`src/rtl/mmu_pkg.sv`:
```
// mmu_pkg -- shared definitions for the banked MMU.
//   Register offsets on the 5-bit register select, CTRL/STATUS bit
//   positions, and the functions that derive the window/page widths from
//   NUM_WIN and PHYS_W.
package mmu_pkg;

  localparam logic [4:0] REG_CTRL   = 5'd0;
  localparam logic [4:0] REG_EN     = 5'd1;
  localparam logic [4:0] REG_WP     = 5'd2;
  localparam logic [4:0] REG_STATUS = 5'd3;
  localparam logic [4:0] REG_COMMIT = 5'd4;
  localparam logic [4:0] REG_STAGE  = 5'd8;   // STAGE[i] lives at REG_STAGE + i

  localparam int CTRL_MAP_EN      = 0;
  localparam int CTRL_AUTO_COMMIT = 1;
  localparam int CTRL_IRQ_EN      = 2;

  localparam int STAT_FAULT   = 0;
  localparam int STAT_OVF     = 1;
  localparam int STAT_CLR     = 0;  // write 1 here to clear fault and ovf
  localparam int STAT_WIN_LSB = 4;  // fault_win occupies [7:4]

  // Number of logical address bits that select a window.
  function automatic int win_bits(input int num_win);
    return $clog2(num_win);
  endfunction

  // Width of the in-window offset of the 16-bit logical address.
  function automatic int win_w(input int num_win);
    return 16 - win_bits(num_win);
  endfunction

  // Width of the physical page number driven onto phys_page.
  function automatic int page_w(input int phys_w, input int num_win);
    return phys_w - win_w(num_win);
  endfunction

endpackage

```
`src/rtl/mmu_wr_edge.sv`:
```
// mmu_wr_edge -- one-shot strobe detector.
//   clk, reset_n : clock, asynchronous active-low reset
//   strobe       : level condition (e.g. cs_n=0 && wr_n=0)
//   pulse        : high during the cycle in which strobe is seen at a clock
//                  edge for the first time; the consumer acts on that edge.
// The detector must see strobe low at an edge before it arms. Reset leaves it
// disarmed, so a strobe still held through reset release is not mistaken for
// a fresh one.
module mmu_wr_edge (
  input  logic clk,
  input  logic reset_n,
  input  logic strobe,
  output logic pulse
);

  logic armed;

  always_ff @(posedge clk or negedge reset_n) begin
    if (!reset_n) armed <= 1'b0;
    else          armed <= !strobe;
  end

  assign pulse = strobe && armed;

endmodule

```
`src/rtl/mmu_banked.sv`:
```
// mmu_banked -- banked address-translation unit for a 16-bit CPU.
//   The logical space is split into NUM_WIN windows selected by addr_hi.
//   Each window has a staged and an active page register; the active set
//   drives phys_page, the staged set is what the CPU reads and writes.
// Ports:
//   clk, reset_n      clock, asynchronous active-low reset
//   mreq_n,rd_n,wr_n  CPU memory request and strobes (active-low levels)
//   cs_n, rs          register-file select and register offset
//   addr_hi           logical address bits [15:WIN_W]
//   data_in/data_out  register write data / combinational read data
//   data_oe           read-data drive enable (cs_n=0 and rd_n=0)
//   phys_page         physical page bits [PHYS_W-1:WIN_W]
//   mem_wr_n          memory write strobe, blocked on protected windows
//   irq_n             registered, active-low fault interrupt
// Bus semantics: strobes are levels with no wait states. A register write
// (cs_n=0, wr_n=0) or a protected memory write is acted on exactly once, at
// the first rising edge that sees it; it must be released and reasserted to
// act again.
module mmu_banked
  import mmu_pkg::*;
#(
  parameter int NUM_WIN = 4,
  parameter int PHYS_W  = 20
) (
  input  logic                               clk,
  input  logic                               reset_n,
  input  logic                               mreq_n,
  input  logic                               rd_n,
  input  logic                               wr_n,
  input  logic                               cs_n,
  input  logic [4:0]                         rs,
  input  logic [$clog2(NUM_WIN)-1:0]         addr_hi,
  input  logic [7:0]                         data_in,
  output logic [7:0]                         data_out,
  output logic                               data_oe,
  output logic [page_w(PHYS_W, NUM_WIN)-1:0] phys_page,
  output logic                               mem_wr_n,
  output logic                               irq_n
);

  localparam int AW     = win_bits(NUM_WIN);
  localparam int PAGE_W = page_w(PHYS_W, NUM_WIN);

  logic               map_en, auto_commit, irq_en;
  logic [NUM_WIN-1:0] en_mask, wp_mask;
  logic [PAGE_W-1:0]  stage  [NUM_WIN];
  logic [PAGE_W-1:0]  active [NUM_WIN];
  logic               fault, ovf;
  logic [3:0]         fault_win;

  logic          reg_we, fault_hit;
  logic          win_mapped, prot_wr, status_clr, stage_hit;
  logic [4:0]    rs_off;
  logic [AW-1:0] stage_idx;
  logic [7:0]    status;

  assign rs_off     = rs - REG_STAGE;
  assign stage_hit  = (rs >= REG_STAGE) && (rs_off < 5'(NUM_WIN));
  assign stage_idx  = rs_off[AW-1:0];

  assign win_mapped = map_en && en_mask[addr_hi];
  assign prot_wr    = !mreq_n && !wr_n && win_mapped && wp_mask[addr_hi];
  assign status_clr = reg_we && (rs == REG_STATUS) && data_in[STAT_CLR];

  mmu_wr_edge u_reg_edge (
    .clk     (clk),
    .reset_n (reset_n),
    .strobe  (!cs_n && !wr_n),
    .pulse   (reg_we)
  );

  mmu_wr_edge u_fault_edge (
    .clk     (clk),
    .reset_n (reset_n),
    .strobe  (prot_wr),
    .pulse   (fault_hit)
  );

  // Register file. COMMIT reads STAGE through non-blocking semantics, so the
  // copy always uses the values present before the edge.
  // The mask registers sit on an 8-bit bus: with more than eight windows,
  // window i takes its enable/protect bit from data bit (i mod 8).
  always_ff @(posedge clk or negedge reset_n) begin
    if (!reset_n) begin
      map_en      <= 1'b0;
      auto_commit <= 1'b0;
      irq_en      <= 1'b0;
      en_mask     <= '0;
      wp_mask     <= '0;
      for (int i = 0; i < NUM_WIN; i++) begin
        stage[i]  <= '0;
        active[i] <= '0;
      end
    end else if (reg_we) begin
      case (rs)
        REG_CTRL: begin
          map_en      <= data_in[CTRL_MAP_EN];
          auto_commit <= data_in[CTRL_AUTO_COMMIT];
          irq_en      <= data_in[CTRL_IRQ_EN];
        end
        REG_EN: for (int i = 0; i < NUM_WIN; i++) en_mask[i] <= data_in[i % 8];
        REG_WP: for (int i = 0; i < NUM_WIN; i++) wp_mask[i] <= data_in[i % 8];
        REG_COMMIT: for (int i = 0; i < NUM_WIN; i++) active[i] <= stage[i];
        default: begin
          if (stage_hit) begin
            stage[stage_idx] <= PAGE_W'(data_in);
            if (auto_commit) active[stage_idx] <= PAGE_W'(data_in);
          end
        end
      endcase
    end
  end

  // Fault capture. A new fault outranks a simultaneous clear; a repeat fault
  // while one is pending only flags overflow and keeps the first window.
  always_ff @(posedge clk or negedge reset_n) begin
    if (!reset_n) begin
      fault     <= 1'b0;
      ovf       <= 1'b0;
      fault_win <= 4'h0;
      irq_n     <= 1'b1;
    end else begin
      if (fault_hit) begin
        if (fault && !status_clr) begin
          ovf <= 1'b1;
        end else begin
          fault     <= 1'b1;
          ovf       <= 1'b0;
          fault_win <= 4'(addr_hi);
        end
      end else if (status_clr) begin
        fault <= 1'b0;
        ovf   <= 1'b0;
      end
      irq_n <= !(fault && irq_en);
    end
  end

  always_comb begin
    status                        = 8'h00;
    status[STAT_FAULT]            = fault;
    status[STAT_OVF]              = ovf;
    status[STAT_WIN_LSB +: 4]     = fault_win;
  end

  always_comb begin
    data_out = 8'h00;
    case (rs)
      REG_CTRL: begin
        data_out[CTRL_MAP_EN]      = map_en;
        data_out[CTRL_AUTO_COMMIT] = auto_commit;
        data_out[CTRL_IRQ_EN]      = irq_en;
      end
      REG_EN:     data_out = 8'(en_mask);
      REG_WP:     data_out = 8'(wp_mask);
      REG_STATUS: data_out = status;
      default:    if (stage_hit) data_out = 8'(stage[stage_idx]);
    endcase
  end

  // Unmapped windows pass the logical window number straight through.
  always_comb begin
    phys_page = '0;
    if (!mreq_n) begin
      if (win_mapped) phys_page = active[addr_hi];
      else            phys_page = PAGE_W'(addr_hi);
    end
  end

  assign mem_wr_n = prot_wr ? 1'b1 : wr_n;
  assign data_oe  = !cs_n && !rd_n;

endmodule

```
`config.mk`:
```
export PLATFORM = ihp-sg13g2
export DESIGN_NAME = mmu_banked
export DESIGN_NICKNAME = d
export VERILOG_FILES = /design/src/rtl/mmu_pkg.sv /design/src/rtl/mmu_wr_edge.sv /design/src/rtl/mmu_banked.sv
export SDC_FILE = /design/constraint.sdc
export NUM_CORES = 1
export LEC_CHECK = 0
export ABC_AREA = 1
export BUFFER_PORTS_ARGS = -buffer_cell sg13g2_buf_4
export CAP_MARGIN = 40
export CORE_MARGIN = 20
export CORE_UTILIZATION = 45
export DETAILED_ROUTE_END_ITERATION = 10
export HOLD_SLACK_MARGIN = 0.1
export PLACE_DENSITY = 0.69
export SLEW_MARGIN = 20
export SYNTH_ARGS = -nofsm -noshare
export SYNTH_HDL_FRONTEND = slang
export SYNTH_HIERARCHICAL = 1
export SYNTH_SLANG_ARGS = --single-unit
```
`constraint.sdc`:
```
create_clock -name clk -period 1.75 [get_ports clk]
set_clock_uncertainty 0.15 [all_clocks]
set_input_delay 0.0875 -clock clk [delete_from_list [all_inputs] [get_ports clk]]
set_output_delay 0.0875 -clock clk [all_outputs]
set_load 0.01 [all_outputs]
```
==> metrics, run 1 <==
R2R Setup Slk 0.17 ns; final core occ 56.8%; largest net degree at the start of global routing 17; port buffer count 33; Slew @ Worst Pin 0.307 ns; Req. time, crit path 1.51 ns; placed cells 520; chip height 162 um; slowest CP cell dlygate4sd3_1; cell taking the most area after synthesis dfrbpq_1; Pwr Density 453 mW/mm^2; CTS buffer count 17; Bufs on Longest Clock Path 2; fill count 788; routed wl Metal3 6260 um; crit-path most repeated cell buf_4; DRT Metal2 WL 7170 um; GRT Total Usage 7.48%; fin crit period 1.65 ns; crit-path max cell delay 0.42 ns; cell breakdown of the critical path buf_4 -> nand2_1 -> dlygate4sd3_1 -> inv_1 -> buf_2 -> buf_1 -> a22oi_1 -> a21oi_2 -> nand2b_1 -> buf_4; synth unique cells 21; max-fanout violation count 1; top fanout value on the critical path 8; #FFs+latches synth 66; # rows 31; Finish-stage setup viols 0; RD Place Congestion 0.491; f_max 0.605 GHz; Slew headroom 87.8%; Setup CP Type in -> out; Multi-input gate area 0.00307 mm^2; RSZ-0062 raised after global routing true; HPWL after DPL 10800 um; Hold Crit Class reg -> reg; Non-Filler Instances 575; status finished with violations; Crit Reg-Reg Startpoint en_mask[2]$_DFFE_PN0P_; Cells on Worst Hold Path 2; Crit. Startpoint rs[0]; Syn Area/Cell 14.0 um^2; R2R depth 11; share of layout cells above drive strength 1 12.3%; drt drc 0; number of global-route vias before repair 3605; die width 162 um; Final Cycle Share 94.5%; CP endpoint data_out[4]; Clock Sink Count 66; most frequent cells in the layout nand2_1, dfrbpq_1, nand3_1, inv_1, buf_4; Setup TNS 0 ns; drt via density 6.07; antenna cells 0; Post-Route WL 14000 um; I/O pins 38; worst skew pair latency 0.33 ns; top cells by area, synth dfrbpq_1, nand2_1, nand3_1; YS warnings 5; drt wl/cell 24.4 um; register area share after synthesis 48.0%; htree depth 4; Post-Syn Area 0.00673 mm^2; Die Area 0.0263 mm^2; DR top layer Metal5; failing checks max-fanout violations; routed wl Metal4 586 um; Mapped Cells 480; CTS tree built; Max IR drop VDD 0.0115 V; initial antenna violation count 0; Final #Nets 584; tap cells 0; Final Max Slew Viols 0; Initial Util 47.1%; R2R Path End fault_win[0]$_DFFE_PN0P_; Core Region 0.0143 mm^2; Area Growth Syn to Fin 20.6%; first drt pass iteration count 4; Pwr Total 0.00368 W; Seq. cell area 0.00323 mm^2; Data arrival, critical path 1.42 ns; routed vias 3493; Fin Hold WS 0.143 ns; Reg clk slew, reported paths 0.03 ns; GRT overflow 0; Antenna Nets Post-Route 0; first-pass GRT wire length 22500 um; max_cap viols 0; Final Hold Viols 0; CP endpoint kind primary output; clock root buffer buf_4; leak pwr 432 nW; crit start category input port; leading cell type in the layout, fill and taps excluded nand2_1; share of the synthesized area in the top cell type 48.0%; DRT iter0 DRCs 234
==> layer usage <==
layer / vias to the layer above / track usage (%)
Metal4: 2 / 0.0175
Metal3: 97 / 12.1
Metal5: - / 0
Metal1: 1783 / -
Metal2: 1611 / 18.6
==> cell usage after synthesis, drive strengths merged <==
cell type / n
mux2: 20
o21ai: 33
nand4: 1
dfrbpq: 66
buf: 30
nor2: 27
nor3: 2
a22oi: 17
and2: 1
nand3: 46
nand2b: 9
nor2b: 10
a21oi: 12
tielo: 1
inv: 34
nand2: 171
==> flip-flops by register name, indices dropped and copies added (netlist names), 2 cells and up <==
name / cells
active: 24
en_mask: 4
fault_win: 2
stage: 24
wp_mask: 4
==> critical path: cells and delay by family <==
kind | cells | cell delay [ns]
buf+inv | 6 | 0.92
simple gates | 2 | 0.20
compound gates | 2 | 0.20
==> kinds of logic (layout without fill, tap and decap cells) <==
| group | after synthesis | after routing | share of synthesized area (%) |
|---|---|---|---|
| simple gates | 267 | 267 | 31.1 |
| flops | 66 | 66 | 48.0 |
| buf+inv | 64 | 158 | 6.58 |
| compound gates | 62 | 62 | 8.80 |
| mux | 20 | 20 | 5.39 |
| other cells | 1 | 2 | 0.108 |
==> power by group <==
part	internal (W)	switching [W]	total (W)
Combinational	0.000134	0.000152	0.000286
Clock	0.000712	0.000451	0.00116
Sequential	0.00217	0.0000576	0.00223
Total	0.00302	0.000661	0.00368
==> what timing repair did <==
action,CTS,global route
resized for setup,0,10
setup buffers,0,0
endpoints found under the hold margin,91,0
endpoints found under the setup margin,0,7
hold buffers,24,0
==> worst min-delay path by stage <==
stage	from	endpoint	slack, ns
2_1_floorplan	reset_n	active[0]$_DFFE_PN0P_	0.03
3_3_place_gp	active[22]$_DFFE_PN0P_	active[22]$_DFFE_PN0P_	0.13
3_5_place_dp	active[0]$_DFFE_PN0P_	active[0]$_DFFE_PN0P_	0.14
4_1_cts	rs[1]	en_mask[0]$_DFFE_PN0P_	0.12
5_1_grt	active[0]$_DFFE_PN0P_	active[0]$_DFFE_PN0P_	0.15
6_report	active[0]$_DFFE_PN0P_	active[0]$_DFFE_PN0P_	0.14
==> area by class of cell <==
type	count	share of cell area, %
clock buffer	17	4.83
clock inverter	14	0.938
inverter	34	2.37
multi-input combinational	349	37.8
sequential	66	39.8
tie	2	0.179
timing repair buffer	93	14.1
==> through the flow <==
stage          cell area (um^2)  setup slack [ns]
2_1_floorplan              6740             0.450
3_3_place_gp               7230             0.347
3_5_place_dp               7230             0.317
4_1_cts                    8090            0.0124
5_1_grt                    8120          0.000181
6_report                   8120            0.0970
(Power assumes the default switching activity.)
==> run 2: changes to the inputs <==
- SYNTH_HIERARCHICAL: 1 -> default
==> run 2 against run 1 <==
The run still ends with max-fanout violations unresolved. Synthesized cell count down 19%. Clock power about the same. Sequential cell count unchanged. Critical path type is now in -> reg. Total power down 0.49%. Setup slack worse by 0.032 ns.
==> metrics, run 2 <==
routed wl Metal4 761 um; CP endpoint kind register; fin worst setup slack 0.0652 ns; grt Metal3 use 11.1%; synth unique cells 26; top fanout value on the critical path 7; Clock Sink Count 66; I/O pins 38; Largest regs active (24), stage (24); Crit. Startpoint addr_hi[1]; CTS buffer count 17; cell taking the most area after synthesis dfrbpq_1; Data arrival, critical path 1.76 ns; Finish-stage setup viols 0; Final #Nets 510; Setup CP Type in -> reg; Final Max Slew Viols 0; Core Region 0.0132 mm^2; Mapped Cells 387; Final Hold Viols 0; max_cap viols 0; Reg clk slew, reported paths 0.03 ns; routed wl Metal3 5450 um; clock root buffer buf_4; leading cell type in the layout, fill and taps excluded dfrbpq_1; busiest grt layer Metal2; Metal4 usage 0.263%; Antenna Nets Post-Route 0; largest net degree at the start of global routing 17; DP Worst Slack 0.203 ns; status finished with violations; HPWL after DPL 9560 um; worst skew pair latency 0.34 ns; RSZ-0062 raised after global routing false; share of the synthesized area in the top cell type 52.3%; Max IR drop VDD 0.0115 V; xor/xnor share of the synthesized area 0%; crit start category input port; Pwr Total 0.00366 W; DRT iter0 DRCs 173; first drt pass iteration count 5; Hold Crit Class reg -> reg; port buffer count 33; register area share after synthesis 52.3%; Metal2 usage 18.2%; Main synth FF type dfrbpq_1; Post-Syn Area 0.00618 mm^2; f_max 0.594 GHz; Bufs on Longest Clock Path 2; simple-gate share of the synthesized area 16.4%; final core occ 58.1%; Crit Reg-Reg Startpoint en_mask[0]$_DFFE_PN0P_; leak pwr 393 nW; Req. time, crit path 1.82 ns; first-pass GRT wire length 19600 um; R2R Path End fault_win[1]$_DFFE_PN0P_; GRT Total Usage 7.17%; DRT Metal2 WL 6170 um; die width 157 um; fin crit period 1.68 ns; top cells by area, synth dfrbpq_1, o21ai_1, nand2_1; CP endpoint fault_win[1]$_DFFE_PN0P_; CTS tree built; Area Growth Syn to Fin 24.4%; number of global-route vias before repair 3079; RD Place Congestion 0.514; Slew @ Worst Pin 0.380 ns; share of layout cells above drive strength 1 15.2%; Die Area 0.0247 mm^2; drt wl/cell 24.7 um; failing checks max-fanout violations; max-fanout violation count 1; Synth top cells by count dfrbpq_1, nand2_1, o21ai_1, inv_1, a22oi_1; Slew headroom 84.8%; Initial Util 46.7%; chip height 157 um; antenna cells 0; compound-gate portion of the synthesized area 18.4%; largest family of logic cells by synthesized area compound AO/OA/AOI/OAI gates; Pwr Density 476 mW/mm^2; drt drc 0; Fin Hold WS 0.140 ns; most frequent cells in the layout dfrbpq_1, nand2_1, o21ai_1, inv_1, buf_1; Syn Area/Cell 16.0 um^2; Post-Route WL 12400 um; R2R depth 10; YS warnings 1; drt via density 6.24; Final Cycle Share 96.3%; routed vias 3125; # rows 30; most common cell in the netlist dfrbpq_1; initial antenna violation count 0; Setup TNS 0 ns; GRT overflow 0; tap cells 0; #FFs+latches synth 66; fill count 715; R2R Setup Slk 0.16 ns; htree depth 4; mux share of post-synthesis cell area 6.17%
-- run 2: cell types whose count changed after synthesis, moves of 5 or more --
cell      change
nor2_1        -9
a22oi_1      +16
nand2b_1      -5
o21ai_1      +24
nand3_1      -32
nor2b_1       -7
nand2_1     -102
buf_1        -13
a21oi_1      +11
-- run 2: worst min-delay path by stage --
stage	start	end	slack, ns	cells after the start
floorplan	reset_n	active[0]$_DFFE_PN0P_	0.03	0
detailed placement	data_in[2]	stage[20]$_DFFE_PN0P_	0.12	3
global route	data_in[2]	stage[20]$_DFFE_PN0P_	0.14	4
CTS	active[13]$_DFFE_PN0P_	active[13]$_DFFE_PN0P_	0.14	2
finish	active[3]$_DFFE_PN0P_	active[3]$_DFFE_PN0P_	0.14	2
global placement	data_in[2]	stage[20]$_DFFE_PN0P_	0.12	3
-- run 2: kinds of logic (layout without fill, tap and decap cells) --
family,count (synthesis),count (layout)
flip-flops,66,66
buffers and inverters,60,173
AND/OR/NAND/NOR,122,122
multiplexers,21,21
AO/OA/AOI/OAI,117,117
other,1,2
-- run 2: critical path: stages --
cell	delay (ns)
dlygate4sd3_1	0.36
buf_4	0.09
inv_2	0.08
nor2b_1	0.12
nand2_1	0.05
nand2_1	0.05
nand3_1	0.10
buf_4	0.11
nor3_2	0.11
nand3_1	0.13
dlygate4sd3_1	0.41
nand2_1	0.04
-- run 2: layout make-up --
cell class              instances  area (um^2)  area share (%)
clock buffers                  17          392            5.10
clock inverters                14         76.2           0.992
inverters                      40          227            2.95
multi-input cells             260         2540            33.1
flip-flops and latches         66         3230            42.1
tie cells                       2         14.5           0.189
repair buffers                102         1200            15.6
-- run 2: what timing repair did --
| item | 4_1_cts | 5_1_grt |
|---|---|---|
| hold endpoints to repair | 91 | 0 |
| setup buffers | 0 | 6 |
| hold buffers | 22 | 0 |
| endpoints found under the setup margin | 0 | 13 |
| gates resized for setup | 0 | 7 |
-- run 2: through the flow --
| stage | cells | cell area [um^2] |
|---|---|---|
| finish | 501 | 7680 |
| detailed placement | 442 | 6790 |
| global route | 501 | 7680 |
| floorplan | 388 | 6190 |
| global placement | 442 | 6790 |
| CTS | 495 | 7610 |
-- run 2: where the power goes --
part / switching, W / total (W) / internal [W]
Combinational: 0.000148 / 0.000287 / 0.000139
Sequential: 0.0000540 / 0.00222 / 0.00217
Clock: 0.000436 / 0.00115 / 0.000712
-- run 2: routing by layer --
metal | share of wire, % | vias to the layer above
Metal3 | 44 | 119
Metal2 | 50 | 1415
Metal4 | 6.1 | 0
Metal1 | - | 1591
Metal5 | 0 | -
==> run 3: changes to the inputs <==
- CORE_UTILIZATION: 45 -> 58
- PLACE_DENSITY: 0.69 -> 0.85
==> run 3 against run 2 <==
Highest routed layer is now Metal5. Critical endpoint is now stage[19]$_DFFE_PN0P_. Sequential power is essentially flat. Sequential cell count is the same. Largest cell class unchanged. First-iteration DRC count increased by 45%. The flow finishes with violations (max-fanout violations, negative setup slack). Core utilization is 18 points higher. Register-to-register slack barely moved. Largest power group unchanged. Critical path depth unchanged. Non-clock buffer count is 1 lower.
==> metrics, run 3 (synthesis results as in run 2) <==
status finished with violations; failing checks max-fanout violations, negative setup slack; clock share of power 31.4%; fin crit period 1.77 ns; crit start category input port; Logic pwr share 7.9%; Sw Share 17.7%; routed wl Metal3 5600 um; internal power 0.00302 W; sequential share of power 60.7%; busiest grt layer Metal2; Reg clk slew, reported paths 0.03 ns; Final Cycle Share 101%; Hold Crit Class reg -> reg; Non-Filler Instances 500; Bufs on Longest Clock Path 2; Antenna Nets Post-Route 0; DP Worst Slack 0.334 ns; CTS buffer count 17; die width 143 um; # rows 26; GRT Total Usage 8.88%; first drt pass iteration count 4; HPWL after DPL 9510 um; chip height 143 um; Slew headroom 89.3%; DRT iter0 DRCs 251; routed vias 3263; Area Growth Syn to Fin 24.3%; Core Region 0.0101 mm^2; fin worst setup slack -0.0157 ns; Final Hold Viols 0; switching power 0.000647 W; Finish-stage setup viols 2; worst skew pair latency 0.34 ns; first-pass GRT wire length 19800 um; Max IR drop VDD 0.00658 V; drt via density 6.53; routed wl Metal4 899 um; DRT Metal2 WL 6420 um; Metal2 usage 21.9%; tap cells 0; leading cell type in the layout, fill and taps excluded dfrbpq_1; drt wl/cell 25.9 um; Largest regs active (24), stage (24); top fanout value on the critical path 6; CP endpoint kind register; Die Area 0.0205 mm^2; Initial Util 61.2%; most frequent cells in the layout dfrbpq_1, nand2_1, o21ai_1, inv_1, buf_1; Data arrival, critical path 1.82 ns; Metal4 usage 0%; Final Max Slew Viols 0; Pwr Total 0.00367 W; RD Place Congestion 0.512; Pwr Density 478 mW/mm^2; Req. time, crit path 1.80 ns; I/O pins 38; final core occ 76.0%; Slew @ Worst Pin 0.269 ns; f_max 0.566 GHz; drt drc 0; Setup CP Type in -> reg; largest net degree at the start of global routing 17; GRT overflow 0; Final #Nets 509; Clock Sink Count 66; share of layout cells above drive strength 1 15.0%; grt Metal3 use 14.4%; placed cells 441; number of global-route vias before repair 3155; max_cap viols 0; port buffer count 33; clock root buffer buf_4; CTS tree built; initial antenna violation count 0; htree depth 4; max-fanout violation count 1; Post-Route WL 13000 um; antenna cells 0; leak pwr 214 nW
-- run 3: final timing paths --
kind / start / to / slack [ns] / depth (start not counted)
worst min-delay path: active[11]$_DFFE_PN0P_ / active[11]$_DFFE_PN0P_ / 0.14 / 2
min in group asynchronous: reset_n / stage[7]$_DFFE_PN0P_ / 0.16 / 2
max in group asynchronous: reset_n / stage[16]$_DFFE_PN0P_ / 0.76 / 4
worst max register to register: u_reg_edge.armed$_DFF_PN0_ / stage[19]$_DFFE_PN0P_ / 0.17 / 7
worst max-delay path: rs[4] / stage[19]$_DFFE_PN0P_ / -0.02 / 12
worst min register to register: active[11]$_DFFE_PN0P_ / active[11]$_DFFE_PN0P_ / 0.14 / 2
-- run 3: what timing repair did --
action                                 CTS  global route
setup buffers                            0             7
endpoints found under the hold margin   86             0
setup endpoints to repair                0             9
hold buffers                            21             0
gates resized for setup                  0             3
-- run 3: routing by layer --
layer,share of wire (%),vias up
Metal1,-,1600
Metal2,50,1478
Metal3,43,178
Metal4,6.9,7
Metal5,0.36,-
-- run 3: critical path, cell delays in order --
cell and delay, ns:
dlygate4sd3_1 0.37, buf_4 0.11, inv_1 0.04, nand3b_1 0.11, buf_1 0.11, nor2_1 0.04, nor2_1 0.12, nand2_2 0.13
nor2_1 0.18, nand2_1 0.08, dlygate4sd3_1 0.39, o21ai_1 0.04
-- run 3: layout make-up --
cell class                 count  area, um^2
sequential                    66        3230
multi-input combinational    260        2530
fill                         389        2420
timing repair buffer         101        1200
clock buffer                  17         392
inverter                      40         227
clock inverter                14        76.2
tie                            2        14.5
-- run 3: power by group through the flow --
stage,clock network (W),logic (W),registers (W)
2_1_floorplan,0,0.000147,0.00222
3_3_place_gp,0,0.000242,0.00224
3_5_place_dp,0,0.000251,0.00224
4_1_cts,0.00116,0.000283,0.00222
5_1_grt,0.00123,0.000317,0.00223
6_report,0.00115,0.000290,0.00222
-- run 3: metrics by stage --
step	TNS (ns)	hold slack, ns	area, um^2
2_1_floorplan	0	0.0345	6190
3_3_place_gp	0	0.122	6800
3_5_place_dp	0	0.130	6800
4_1_cts	0	0.142	7610
5_1_grt	-0.0252	0.132	7680
6_report	-0.0307	0.143	7680
